## config.mk

```make
export PLATFORM = ihp-sg13g2
export DESIGN_NAME = sram_dpu_flat
export DESIGN_NICKNAME = d
export VERILOG_FILES = /design/src/rtl/sram_pkg.sv /design/src/rtl/sram_dpu_if.sv /design/src/rtl/sram_dpu_alu.sv /design/src/rtl/sram_dpu.sv /design/src/flat_wrapper.sv
export SDC_FILE = /design/constraint.sdc
export NUM_CORES = 1
export LEC_CHECK = 0
export BUFFER_PORTS_ARGS = -buffer_cell sg13g2_buf_2
export CAP_MARGIN = 10
export CORE_MARGIN = 20
export CORE_UTILIZATION = 52
export CTS_CLUSTER_DIAMETER = 40
export DETAILED_ROUTE_END_ITERATION = 6
export HOLD_SLACK_MARGIN = 0.15
export PLACE_DENSITY_LB_ADDON = 0.1
export SYNTH_ARGS = -nofsm -noshare
export SYNTH_HDL_FRONTEND = slang
export SYNTH_SLANG_ARGS = --single-unit
export TNS_END_PERCENT = 30
```

## constraint.sdc

```tcl
create_clock -name clk -period 1.35 [get_ports clk]
set_input_delay 0.2025 -clock clk [delete_from_list [all_inputs] [get_ports clk]]
set_output_delay 0.2025 -clock clk [all_outputs]
set_load 0.01 [all_outputs]
```

## src/rtl/sram_pkg.sv

```systemverilog
// rtl/sram_pkg.sv - shared opcode, state and command-field definitions for the SRAM DPU
package sram_pkg;

    typedef enum logic [1:0] {
        OP_INC   = 2'b00,
        OP_NOT   = 2'b01,
        OP_ROTL8 = 2'b10,
        OP_ACC   = 2'b11
    } dpu_op_t;

    typedef enum logic [1:0] {
        D_IDLE   = 2'b00,
        D_ARMED  = 2'b01,
        D_CALC   = 2'b10,
        D_COMMIT = 2'b11
    } dpu_state_t;

    localparam int CMD_W        = 8;
    localparam int CMD_VLD_BIT  = 7;
    localparam int CMD_OP_MSB   = 6;
    localparam int CMD_OP_LSB   = 5;
    localparam int CMD_ADDR_MSB = 4;
    localparam int CMD_ADDR_LSB = 0;

    function automatic logic cmd_is_dpu(input logic [CMD_W-1:0] cmd);
        return cmd[CMD_VLD_BIT];
    endfunction

endpackage

```

## src/rtl/sram_dpu_if.sv

```systemverilog
// rtl/sram_dpu_if.sv - controller <-> DPU command/operand/result bundle
interface sram_dpu_if #(
    parameter int DATA_W = 32,
    parameter int ADDR_W = 5
);
    logic              dpu_load_cmd;
    logic [7:0]        nxt_cmd;
    logic              requst_valid;
    logic [DATA_W-1:0] sram_data_to_dpu;
    logic [DATA_W-1:0] sram_data_from_dpu;
    logic [ADDR_W-1:0] sram_addr_from_dpu;
    logic              dpu_busy;
    logic              dpu_done;
    logic              dpu_err;

    modport master (
        output dpu_load_cmd, nxt_cmd, requst_valid, sram_data_to_dpu,
        input  sram_data_from_dpu, sram_addr_from_dpu, dpu_busy, dpu_done, dpu_err
    );

    modport slave (
        input  dpu_load_cmd, nxt_cmd, requst_valid, sram_data_to_dpu,
        output sram_data_from_dpu, sram_addr_from_dpu, dpu_busy, dpu_done, dpu_err
    );
endinterface

```

## src/rtl/sram_dpu_alu.sv

```systemverilog
// rtl/sram_dpu_alu.sv - single-word DPU operation; opcode 11 is ACC under DPU_ACC_EN, else PASS
module sram_dpu_alu
    import sram_pkg::*;
#(
    parameter int DATA_W   = 32,
    parameter int INC_STEP = 1
) (
    input  dpu_op_t           op,
    input  logic [DATA_W-1:0] operand,
`ifdef DPU_ACC_EN
    input  logic [DATA_W-1:0] acc,
`endif
    output logic [DATA_W-1:0] result
);

    always_comb begin
        result = operand;
        case (op)
            OP_INC:   result = operand + DATA_W'(INC_STEP);
            OP_NOT:   result = ~operand;
            OP_ROTL8: result = {operand[DATA_W-9:0], operand[DATA_W-1:DATA_W-8]};
`ifdef DPU_ACC_EN
            OP_ACC:   result = acc + operand;
`else
            OP_ACC:   result = operand;
`endif
            default:  result = operand;
        endcase
    end

endmodule

```

## src/rtl/sram_dpu.sv

```systemverilog
// rtl/sram_dpu.sv - DPU sequencer and registers; DPU_ACC_EN builds the persistent accumulator
module sram_dpu
    import sram_pkg::*;
#(
    parameter int DATA_W   = 32,
    parameter int ADDR_W   = 5,
    parameter int INC_STEP = 1
) (
    input  logic       clk,
    input  logic       rst_n,
    sram_dpu_if.slave  bus
);

    dpu_state_t        state;
    dpu_op_t           op_q;
    logic [ADDR_W-1:0] addr_q;
    logic [DATA_W-1:0] operand_q;
    logic [DATA_W-1:0] result_q;
    logic [DATA_W-1:0] alu_res;
    logic              done_q;
    logic              err_q;
    logic              cmd_hit;

    assign cmd_hit = bus.dpu_load_cmd && cmd_is_dpu(bus.nxt_cmd);

`ifdef DPU_ACC_EN
    logic [DATA_W-1:0] acc_q;

    sram_dpu_alu #(.DATA_W(DATA_W), .INC_STEP(INC_STEP)) u_alu (
        .op      (op_q),
        .operand (operand_q),
        .acc     (acc_q),
        .result  (alu_res)
    );
`else
    sram_dpu_alu #(.DATA_W(DATA_W), .INC_STEP(INC_STEP)) u_alu (
        .op      (op_q),
        .operand (operand_q),
        .result  (alu_res)
    );
`endif

    always_ff @(posedge clk or negedge rst_n) begin
        if (!rst_n) begin
            state     <= D_IDLE;
            op_q      <= OP_INC;
            addr_q    <= '0;
            operand_q <= '0;
            result_q  <= '0;
            done_q    <= 1'b0;
            err_q     <= 1'b0;
`ifdef DPU_ACC_EN
            acc_q     <= '0;
`endif
        end else begin
            done_q <= 1'b0;
            // Out-of-order strobes are dropped but latched as a sticky error.
            if (cmd_hit && state != D_IDLE)
                err_q <= 1'b1;
            if (bus.requst_valid && (state == D_IDLE || state == D_CALC))
                err_q <= 1'b1;

            case (state)
                D_IDLE: begin
                    if (cmd_hit) begin
                        op_q   <= dpu_op_t'(bus.nxt_cmd[CMD_OP_MSB:CMD_OP_LSB]);
                        addr_q <= ADDR_W'(bus.nxt_cmd[CMD_ADDR_MSB:CMD_ADDR_LSB]);
                        state  <= D_ARMED;
                    end
                end
                D_ARMED: begin
                    if (bus.requst_valid) begin
                        operand_q <= bus.sram_data_to_dpu;
                        state     <= D_CALC;
                    end
                end
                D_CALC: begin
                    result_q <= alu_res;
`ifdef DPU_ACC_EN
                    if (op_q == OP_ACC)
                        acc_q <= alu_res;
`endif
                    state <= D_COMMIT;
                end
                D_COMMIT: begin
                    if (bus.requst_valid) begin
                        done_q <= 1'b1;
                        state  <= D_IDLE;
                    end
                end
                default: state <= D_IDLE;
            endcase
        end
    end

    assign bus.sram_data_from_dpu = result_q;
    assign bus.sram_addr_from_dpu = addr_q;
    assign bus.dpu_busy           = (state != D_IDLE);
    assign bus.dpu_done           = done_q;
    assign bus.dpu_err            = err_q;

endmodule

```

## src/flat_wrapper.sv

```systemverilog
// flat-port wrapper written by rule: the top's interface ports become plain ports
module sram_dpu_flat import sram_pkg::*;
#(
    parameter int DATA_W   = 32,
    parameter int ADDR_W   = 5,
    parameter int INC_STEP = 1
)
  (clk, rst_n, bus_dpu_load_cmd, bus_nxt_cmd, bus_requst_valid, bus_sram_data_to_dpu, bus_sram_data_from_dpu, bus_sram_addr_from_dpu, bus_dpu_busy, bus_dpu_done, bus_dpu_err);
  sram_dpu_if #(.DATA_W(DATA_W), .ADDR_W(ADDR_W)) bus_i ();
  input  logic clk;
  input  logic rst_n;
  input wire logic [$bits(bus_i.dpu_load_cmd)-1:0] bus_dpu_load_cmd;
  input wire logic [$bits(bus_i.nxt_cmd)-1:0] bus_nxt_cmd;
  input wire logic [$bits(bus_i.requst_valid)-1:0] bus_requst_valid;
  input wire logic [$bits(bus_i.sram_data_to_dpu)-1:0] bus_sram_data_to_dpu;
  output wire logic [$bits(bus_i.sram_data_from_dpu)-1:0] bus_sram_data_from_dpu;
  output wire logic [$bits(bus_i.sram_addr_from_dpu)-1:0] bus_sram_addr_from_dpu;
  output wire logic [$bits(bus_i.dpu_busy)-1:0] bus_dpu_busy;
  output wire logic [$bits(bus_i.dpu_done)-1:0] bus_dpu_done;
  output wire logic [$bits(bus_i.dpu_err)-1:0] bus_dpu_err;
  assign bus_i.dpu_load_cmd = bus_dpu_load_cmd;
  assign bus_i.nxt_cmd = bus_nxt_cmd;
  assign bus_i.requst_valid = bus_requst_valid;
  assign bus_i.sram_data_to_dpu = bus_sram_data_to_dpu;
  assign bus_sram_data_from_dpu = bus_i.sram_data_from_dpu;
  assign bus_sram_addr_from_dpu = bus_i.sram_addr_from_dpu;
  assign bus_dpu_busy = bus_i.dpu_busy;
  assign bus_dpu_done = bus_i.dpu_done;
  assign bus_dpu_err = bus_i.dpu_err;
  sram_dpu #(.DATA_W(DATA_W), .ADDR_W(ADDR_W), .INC_STEP(INC_STEP)) u_core (.clk(clk), .rst_n(rst_n), .bus(bus_i));
endmodule
```

## ihp-sg13g2_excerpts/config.mk

```make
# Excerpt of ihp-sg13g2/config.mk
# The design's config.mk overrides what is set with ?=.
export DONT_USE_CELLS += \
sg13g2_lgcp_1 \
sg13g2_sighold \
sg13g2_slgcp_1 \
sg13g2_dfrbp_2
export IO_PLACER_V ?= Metal2
export IO_PLACER_H ?= Metal3
export MIN_ROUTING_LAYER    ?= Metal2
export MAX_ROUTING_LAYER    ?= Metal5
```

## ihp-sg13g2_excerpts/tech.lef

```lef
# Excerpt of ihp-sg13g2/lef/sg13g2_tech.lef
LAYER Metal1
  TYPE ROUTING ;
  DIRECTION HORIZONTAL ;
  PITCH 0.42 ;
  WIDTH 0.16 ;
END Metal1
LAYER Metal2
  TYPE ROUTING ;
  DIRECTION VERTICAL ;
  PITCH 0.48 ;
  WIDTH 0.20 ;
END Metal2
LAYER Metal3
  TYPE ROUTING ;
  DIRECTION HORIZONTAL ;
  PITCH 0.42 ;
  WIDTH 0.20 ;
END Metal3
LAYER Metal4
  TYPE ROUTING ;
  DIRECTION VERTICAL ;
  PITCH 0.48 ;
  WIDTH 0.20 ;
END Metal4
LAYER Metal5
  TYPE ROUTING ;
  DIRECTION HORIZONTAL ;
  PITCH 0.42 ;
  WIDTH 0.20 ;
END Metal5
# Excerpt of ihp-sg13g2/lef/sg13g2_stdcell.lef
SITE CoreSite
  CLASS CORE ;
  SIZE 0.48 BY 3.78 ;
END CoreSite
```

## ihp-sg13g2_excerpts/setRC.tcl

```tcl
# Excerpt of ihp-sg13g2/setRC.tcl
# kohm/um and pF/um, for estimates until the routed wires are extracted.
set_layer_rc -layer Metal2 -resistance 2.53519E-03 -capacitance 1.69121E-04
set_layer_rc -layer Metal3 -resistance 1.54329E-03 -capacitance 1.82832E-04
set_layer_rc -layer Metal4 -resistance 6.31424E-04 -capacitance 1.66454E-04
set_layer_rc -layer Metal5 -resistance 6.84051E-04 -capacitance 8.57431E-05
set_wire_rc -signal -resistance 2.07259E-03 -capacitance 1.73072E-04
set_wire_rc -clock -resistance 2.48603E-03 -capacitance 1.44812E-04
```

## ihp-sg13g2_excerpts/cells.lib

```liberty
/* An excerpt, not the whole library; the values are those that the flow read. It holds, for a
   selection of cell families, the type with the most total area after synthesis. It also covers
   part of the worst setup path after layout. Delay tables are given for some arcs of that path, cut
   to the rows and columns near its slews and loads. Where several tables fit an arc's edges, the
   slowest sets its delay; tables that set no delay on this path are left out. Further tables are
   examples, with their first few index points only. Other cells, attributes and tables are omitted.
   */
/* ihp-sg13g2/lib/sg13g2_stdcell_typ_1p20V_25C.lib */
library (sg13g2_stdcell_typ_1p20V_25C) {
  delay_model : table_lookup;
  capacitive_load_unit (1,pf);
  leakage_power_unit : "1pW";
  time_unit : "1ns";
  voltage_unit : "1V";
  input_threshold_pct_fall : 50;
  input_threshold_pct_rise : 50;
  nom_temperature : 25;
  nom_voltage : 1.2;
  output_threshold_pct_fall : 50;
  output_threshold_pct_rise : 50;
  slew_lower_threshold_pct_fall : 20;
  slew_lower_threshold_pct_rise : 20;
  slew_upper_threshold_pct_fall : 80;
  slew_upper_threshold_pct_rise : 80;
  operating_conditions (sg13g2_stdcell_typ_1p20V_25C) {
    process : 1;
    temperature : 25;
    voltage : 1.2;
  }
  lu_table_template (TIMING_DELAY_7x7ds1) {
    variable_1 : input_net_transition;
    variable_2 : total_output_net_capacitance;
  }
  power_lut_template (passive_POWER_7x1ds1) {
    variable_1 : input_transition_time;
  }
  cell (sg13g2_a221oi_1) {
    area : 14.5152;
    pin (Y) {
      direction : "output";
      function : "!((A1*A2)+(B1*B2)+C1)";
      timing () {
        related_pin : "B2";
        timing_sense : negative_unate;
        timing_type : combinational;
        when : "(A1 * !A2 * B1 * !C1)";
        cell_rise (TIMING_DELAY_7x7ds1) {
          index_1 ("0.0186, 0.0966, 0.174");
          index_2 ("0.001, 0.0234");
          values ( \
            "0.107336, 0.3069", \
            "0.136267, 0.33759", \
            "0.157489, 0.364341" \
          );
        }
      }
    }
    pin (A1) {
      direction : "input";
      capacitance : 0.00296655;
    }
    pin (A2) {
      direction : "input";
      capacitance : 0.00300247;
    }
    pin (B1) {
      direction : "input";
      capacitance : 0.00292453;
    }
    pin (B2) {
      direction : "input";
      capacitance : 0.00302059;
    }
    pin (C1) {
      direction : "input";
      capacitance : 0.0028559;
    }
  }
  cell (sg13g2_and3_2) {
    area : 12.7008;
    pin (X) {
      direction : "output";
      function : "(A*B*C)";
      timing () {
        related_pin : "B";
        timing_sense : positive_unate;
        timing_type : combinational;
        cell_rise (TIMING_DELAY_7x7ds1) {
          index_1 ("0.0186, 0.0966");
          index_2 ("0.001, 0.0468");
          values ( \
            "0.121094, 0.210044", \
            "0.153584, 0.242931" \
          );
        }
      }
    }
    pin (A) {
      direction : "input";
      capacitance : 0.00255446;
    }
    pin (B) {
      direction : "input";
      capacitance : 0.00252396;
    }
    pin (C) {
      direction : "input";
      capacitance : 0.00252784;
    }
  }
  cell (sg13g2_buf_1) {
    area : 7.2576;
    pin (X) {
      direction : "output";
      function : "A";
      timing () {
        related_pin : "A";
        timing_sense : positive_unate;
        timing_type : combinational;
        cell_rise (TIMING_DELAY_7x7ds1) {
          index_1 ("0.0186, 0.0966");
          index_2 ("0.001, 0.0234, 0.039");
          values ( \
            "0.0497009, 0.115315, 0.158891", \
            "0.0829743, 0.149228, 0.192875" \
          );
        }
      }
    }
    pin (A) {
      direction : "input";
      capacitance : 0.00226339;
    }
  }
  cell (sg13g2_dfrbpq_1) {
    area : 48.9888;
    cell_leakage_power : 510.516;
    pin (Q) {
      direction : "output";
      function : "IQ";
    }
    pin (CLK) {
      direction : "input";
      capacitance : 0.00276968;
      internal_power () {
        rise_power (passive_POWER_7x1ds1) {
          index_1 ("0.0186, 0.0966, 0.174");
          values ( \
            "0.0110468, 0.0106605, 0.0106869" \
          );
        }
      }
    }
    pin (D) {
      direction : "input";
      capacitance : 0.00141962;
    }
    pin (RESET_B) {
      direction : "input";
      capacitance : 0.00508666;
    }
    ff (IQ,IQN) {
      clear : "RESET_B'";
      clocked_on : "CLK";
      next_state : "D";
    }
  }
  cell (sg13g2_mux2_1) {
    area : 18.144;
    cell_leakage_power : 246.339;
    pin (X) {
      direction : "output";
      function : "(!S*A0)+(S*A1)";
    }
    pin (A0) {
      direction : "input";
      capacitance : 0.00278055;
    }
    pin (A1) {
      direction : "input";
      capacitance : 0.00288461;
    }
    pin (S) {
      direction : "input";
      capacitance : 0.00505031;
    }
  }
  cell (sg13g2_nand3_1) {
    area : 9.072;
    pin (Y) {
      direction : "output";
      function : "!(A*B*C)";
      timing () {
        related_pin : "C";
        timing_sense : negative_unate;
        timing_type : combinational;
        cell_fall (TIMING_DELAY_7x7ds1) {
          index_1 ("0.0966, 0.174, 0.3294");
          index_2 ("0.001, 0.0234, 0.039");
          values ( \
            "0.0828929, 0.223763, 0.317191", \
            "0.099889, 0.250183, 0.344842", \
            "0.123249, 0.295429, 0.395541" \
          );
        }
      }
    }
    pin (A) {
      direction : "input";
      capacitance : 0.00287977;
    }
    pin (B) {
      direction : "input";
      capacitance : 0.00300949;
    }
    pin (C) {
      direction : "input";
      capacitance : 0.00297917;
    }
  }
  cell (sg13g2_o21ai_1) {
    area : 9.072;
    cell_leakage_power : 126.64;
    pin (Y) {
      direction : "output";
      function : "!((A1+A2)*B1)";
    }
    pin (A1) {
      direction : "input";
      capacitance : 0.00337155;
    }
    pin (A2) {
      direction : "input";
      capacitance : 0.0033406;
    }
    pin (B1) {
      direction : "input";
      capacitance : 0.00320963;
    }
  }
  cell (sg13g2_xnor2_1) {
    area : 14.5152;
    pin (Y) {
      direction : "output";
      function : "!(A^B)";
      timing () {
        related_pin : "B";
        timing_sense : positive_unate;
        timing_type : combinational;
        when : "A";
        cell_fall (TIMING_DELAY_7x7ds1) {
          index_1 ("0.0186, 0.0966, 0.174");
          index_2 ("0.001, 0.0234, 0.039");
          values ( \
            "0.0719399, 0.16319, 0.226812", \
            "0.103958, 0.197621, 0.261463", \
            "0.124748, 0.219568, 0.283388" \
          );
        }
      }
    }
    pin (A) {
      direction : "input";
      capacitance : 0.00562179;
    }
    pin (B) {
      direction : "input";
      capacitance : 0.00508831;
    }
  }
}
```

### Use of the excerpt's cells after synthesis

Instances and area
* dfrbpq_1: number 75, total area 3674.2 µm²
* mux2_1: number 45, total area 816.5 µm²
* o21ai_1: number 56, total area 508.0 µm²
* buf_1: number 43, total area 312.1 µm²
* a221oi_1: number 17, total area 246.8 µm²
* nand3_1: number 26, total area 235.9 µm²
* xnor2_1: number 6, total area 87.1 µm²
* types not in the excerpt (23): number 233, total area 2189.3 µm²
* total: number 501, total area 8069.8 µm²

### Cell delays on the worst setup path of the routed design

With extracted wires. A load is pins plus wire; the timer also models wire resistance, so a delay can differ from the table's value at that load.

* path type: register to register
* clock arrival at the launching flip-flop: 0.3317 ns

Arcs
* dfrbpq_1: timing arc CLK to Q, edges rise to rise, input wire delay 0.0000 ns, input slew 0.0333 ns, output load 0.0223 pF, arc delay 0.2256 ns, arrival at the output 0.5573 ns
* and4_1: timing arc D to X, edges rise to rise, input wire delay 0.0001 ns, input slew 0.0976 ns, output load 0.0130 pF, arc delay 0.2122 ns, arrival at the output 0.7696 ns
* and3_2: timing arc B to X, edges rise to rise, input wire delay 0.0002 ns, input slew 0.0754 ns, output load 0.0318 pF, arc delay 0.2044 ns, arrival at the output 0.9742 ns
* buf_1: timing arc A to X, edges rise to rise, input wire delay 0.0003 ns, input slew 0.0914 ns, output load 0.0218 pF, arc delay 0.1422 ns, arrival at the output 1.1168 ns
* nand3_1: timing arc C to Y, edges rise to fall, input wire delay 0.0002 ns, input slew 0.0966 ns, output load 0.0066 pF, arc delay 0.1182 ns, arrival at the output 1.2352 ns
* xnor2_1: timing arc B to Y, edges fall to fall, input wire delay 0.0001 ns, input slew 0.1102 ns, output load 0.0052 pF, arc delay 0.1253 ns, arrival at the output 1.3606 ns
* a221oi_1: timing arc B2 to Y, edges fall to rise, input wire delay 0.0001 ns, input slew 0.0590 ns, output load 0.0023 pF, arc delay 0.1340 ns, arrival at the output 1.4946 ns

* data arrival time: 1.4946 ns
* data required time: 1.5441 ns
* setup slack: 0.0494 ns

==> out/qor.txt <==
status = finished with violations
failing checks = max-fanout violations
fin util = 0.683
Seq cells post-synth = 75
highest routed metal layer = Metal5
residual DRC count = 0
max-slew violations = 0
post-synth top area share = 0.455
Worst-path clk slew = 30 ps
Layout fillers = 752
worst slew pin tran = 353 ps
most frequent cells in the layout = buf_2, buf_1, dfrbpq_1, nand2_1, o21ai_1
most common cell after layout, fill and taps aside = buf_2
post-synthesis sequential area ratio = 0.455
Synth warnings = 1
Routed wire per std cell = 27.8 µm
FF-to-FF End = u_core.bus.sram_data_from_dpu[26]
HPWL Detailed = 15.0 mm
crit path time final = 1300 ps
# diodes = 0
syn nets = 545
I/O pins = 84
Initial Util = 0.537
Metal2 wire length = 9.37 mm
RSZ-0062 raised after global routing = false
Die Wd = 165 µm
H-Tree Depth = 4
share of cells above drive strength 1 = 0.185
Area growth syn-to-layout = 27.3%
count of different cell masters after synthesis = 30
Max Buffers Root-to-Sink = 2
Startpoint Class = flop
Req. time, crit path = 1540 ps
Slew headroom = 0.859
Hold Path Origin = u_core.bus.sram_data_from_dpu[2]
Leak = 364 nW
HP Class = reg2reg
vias in the first global route = 4490
largest net degree at the start of global routing = 17
Clock Skews = 4.84 ps
Placer Congestion = 0.526
Post-CTS Setup Bufs = 0
Final Hold Viols = 0
average size of a mapped cell = 16.1 µm²
hold path endpoint = u_core.bus.sram_data_from_dpu[2]
Overflow after GRT = 0
Multi-input gate area = 3760 µm²
max-fanout violation count = 1
Register Area = 3670 µm²
First DRT Iteration DRCs = 313
die area = 27100 µm²
Worst Path Arrival = 1490 ps
CP max-delay cell = dfrbpq_1
Clock Latency Late Sink = 340 ps
Cell Pwr Density = 1070 nW/µm²
crit path max fanout = 6
Reg2Reg Depth = 6
cell count after synthesis = 501
synth top area cells = dfrbpq_1, mux2_1, o21ai_1
Synth area leader = dfrbpq_1
root buffer cell = buf_4
crit path buf inv count = 1
Setup TNS = 0 ps
delay-heaviest family, CP = simple AND/OR/NAND/NOR gates
DRT antenna net count = 0
Total Routing Usage GR = 0.0995
synthesized cell area = 8070 µm²
Core Area = 15000 µm²
Final Setup Violations = 0
first-pass GRT wire length = 30.2 mm
worst path cell trace = and4_1 > and3_2 > buf_1 > nand3_1 > xnor2_1 > a221oi_1
TritonCTS clock tree = done
Port Buffers = 83
initial antenna violation count = 0
max-cap violation count = 0
Crit. End Element = flop
Vias = 4463
final period utilization = 0.963
TAP cells = 0
hold depth = 2
RR Startpoint = u_core.operand_q[3]
VDD IR max = 17.1 mV
critical path type = reg2reg
number of nets in the layout = 738
reg2reg setup slack = 50 ps
via-per-instance ratio = 6.40
Metal4 WL = 1.20 mm
DRT Pass-1 Iters = 5
CP max stage delay = 230 ps
row cnt = 32
Vert. Die Dim = 165 µm
clock buffer count from CTS = 17
Routed Metal3 length = 8.76 mm
FMAX = 769 MHz
drt total wl = 19.3 mm
clock tree sinks = 75
[final cells by class]
class / count / share of cell area
Inverter: 24 / 0.0127
Multi-Input combinational cell: 347 / 0.367
Clock buffer: 17 / 0.0382
Sequential cell: 75 / 0.358
Timing Repair Buffer: 229 / 0.222
Clock inverter: 5 / 0.00265
[layer usage]
metal	global-route usage	vias to the layer above
Metal1	-	2219
Metal2	0.247	2040
Metal3	0.159	202
Metal4	0.00204	2
Metal5	0	-
[cell usage after synthesis]
| cell type | instances |
|---|---|
| nand3_1 | 26 |
| buf_4 | 2 |
| and4_1 | 5 |
| nor2b_1 | 6 |
| o21ai_1 | 56 |
| nand2_1 | 58 |
| nor4_1 | 3 |
| buf_1 | 43 |
| dfrbpq_1 | 75 |
| mux2_2 | 3 |
| a221oi_1 | 17 |
| nand3b_1 | 6 |
| nor4_2 | 2 |
| buf_16 | 1 |
| nand4_1 | 15 |
| and3_1 | 4 |
| mux2_1 | 45 |
| and2_1 | 3 |
| or3_1 | 4 |
| a22oi_1 | 18 |
| or2_1 | 1 |
| nand2b_1 | 2 |
| buf_2 | 6 |
| nor2_1 | 31 |
| inv_1 | 24 |
| xor2_1 | 6 |
| nor3_1 | 6 |
| xnor2_1 | 6 |
| a21oi_1 | 24 |
| buf_8 | 3 |
[logic make-up after synthesis]
family                    after synthesis  share of synthesized area
DFF                                    75                      0.455
buffers and inverters                  79                     0.0796
AOI/OAI and AO/OA                     115                      0.145
xor gates and xnor gates               12                     0.0216
and+or+nand+nor                       172                      0.190
muxes                                  48                      0.109
[worst max-delay path by stage]
stage	slack [ps]	end	from	cells past startpoint
4_1_cts	6	u_core.bus.sram_data_from_dpu[21]	u_core.operand_q[3]	6
5_1_grt	0.2	u_core.bus.sram_data_from_dpu[23]	u_core.state[1]	5
3_5_place_dp	50	u_core.bus.sram_data_from_dpu[21]	u_core.operand_q[3]	6
3_3_place_gp	70	u_core.bus.sram_data_from_dpu[29]	u_core.operand_q[13]	7
2_1_floorplan	60	u_core.bus.sram_data_from_dpu[31]	u_core.operand_q[17]	6
6_report	50	u_core.bus.sram_data_from_dpu[26]	u_core.operand_q[3]	6
[state kept, by name (all words and copies together), names as in the netlist]
| register | cells |
|---|---|
| u_core.operand_q | 32 |
| u_core.bus.dpu_err | 1 |
| u_core.bus.sram_data_from_dpu | 32 |
| u_core.state | 2 |
| u_core.bus.sram_addr_from_dpu | 5 |
| u_core.op_q | 2 |
| u_core.bus.dpu_done | 1 |
[worst reg2reg max path, stage by stage, from the launching register on]
cell	delay (ps)
dfrbpq_1	230
and4_1	210
and3_2	200
buf_1	140
nand3_1	120
xnor2_1	130
a221oi_1	130
[power by group]
part	switching, W	internal, W	total (W)
Clock	0.000605	0.000904	0.00151
Sequential	0.000540	0.00449	0.00503
Combinational	0.00244	0.00197	0.00442
[per-stage QoR]
stage	area (µm²)	hold slack (ps)	power (W)	worst slack [ps]	cells
6_report	10300	283	0.0110	49.4	697
5_1_grt	10300	292	0.0116	0.249	697
4_1_cts	10300	286	0.0110	5.55	697
3_5_place_dp	9120	275	0.00933	46.6	631
3_3_place_gp	9120	274	0.00925	69.6	631
2_1_floorplan	8070	287	0.00784	60.7	501
[repair_timing]
action | CTS | global route
resized for setup | 0 | 5
endpoints found under the hold margin | 45 | 0
endpoints found under the setup margin | 0 | 9
hold buffers | 44 | 0
No activity file was read; power rests on OpenSTA's default activity.
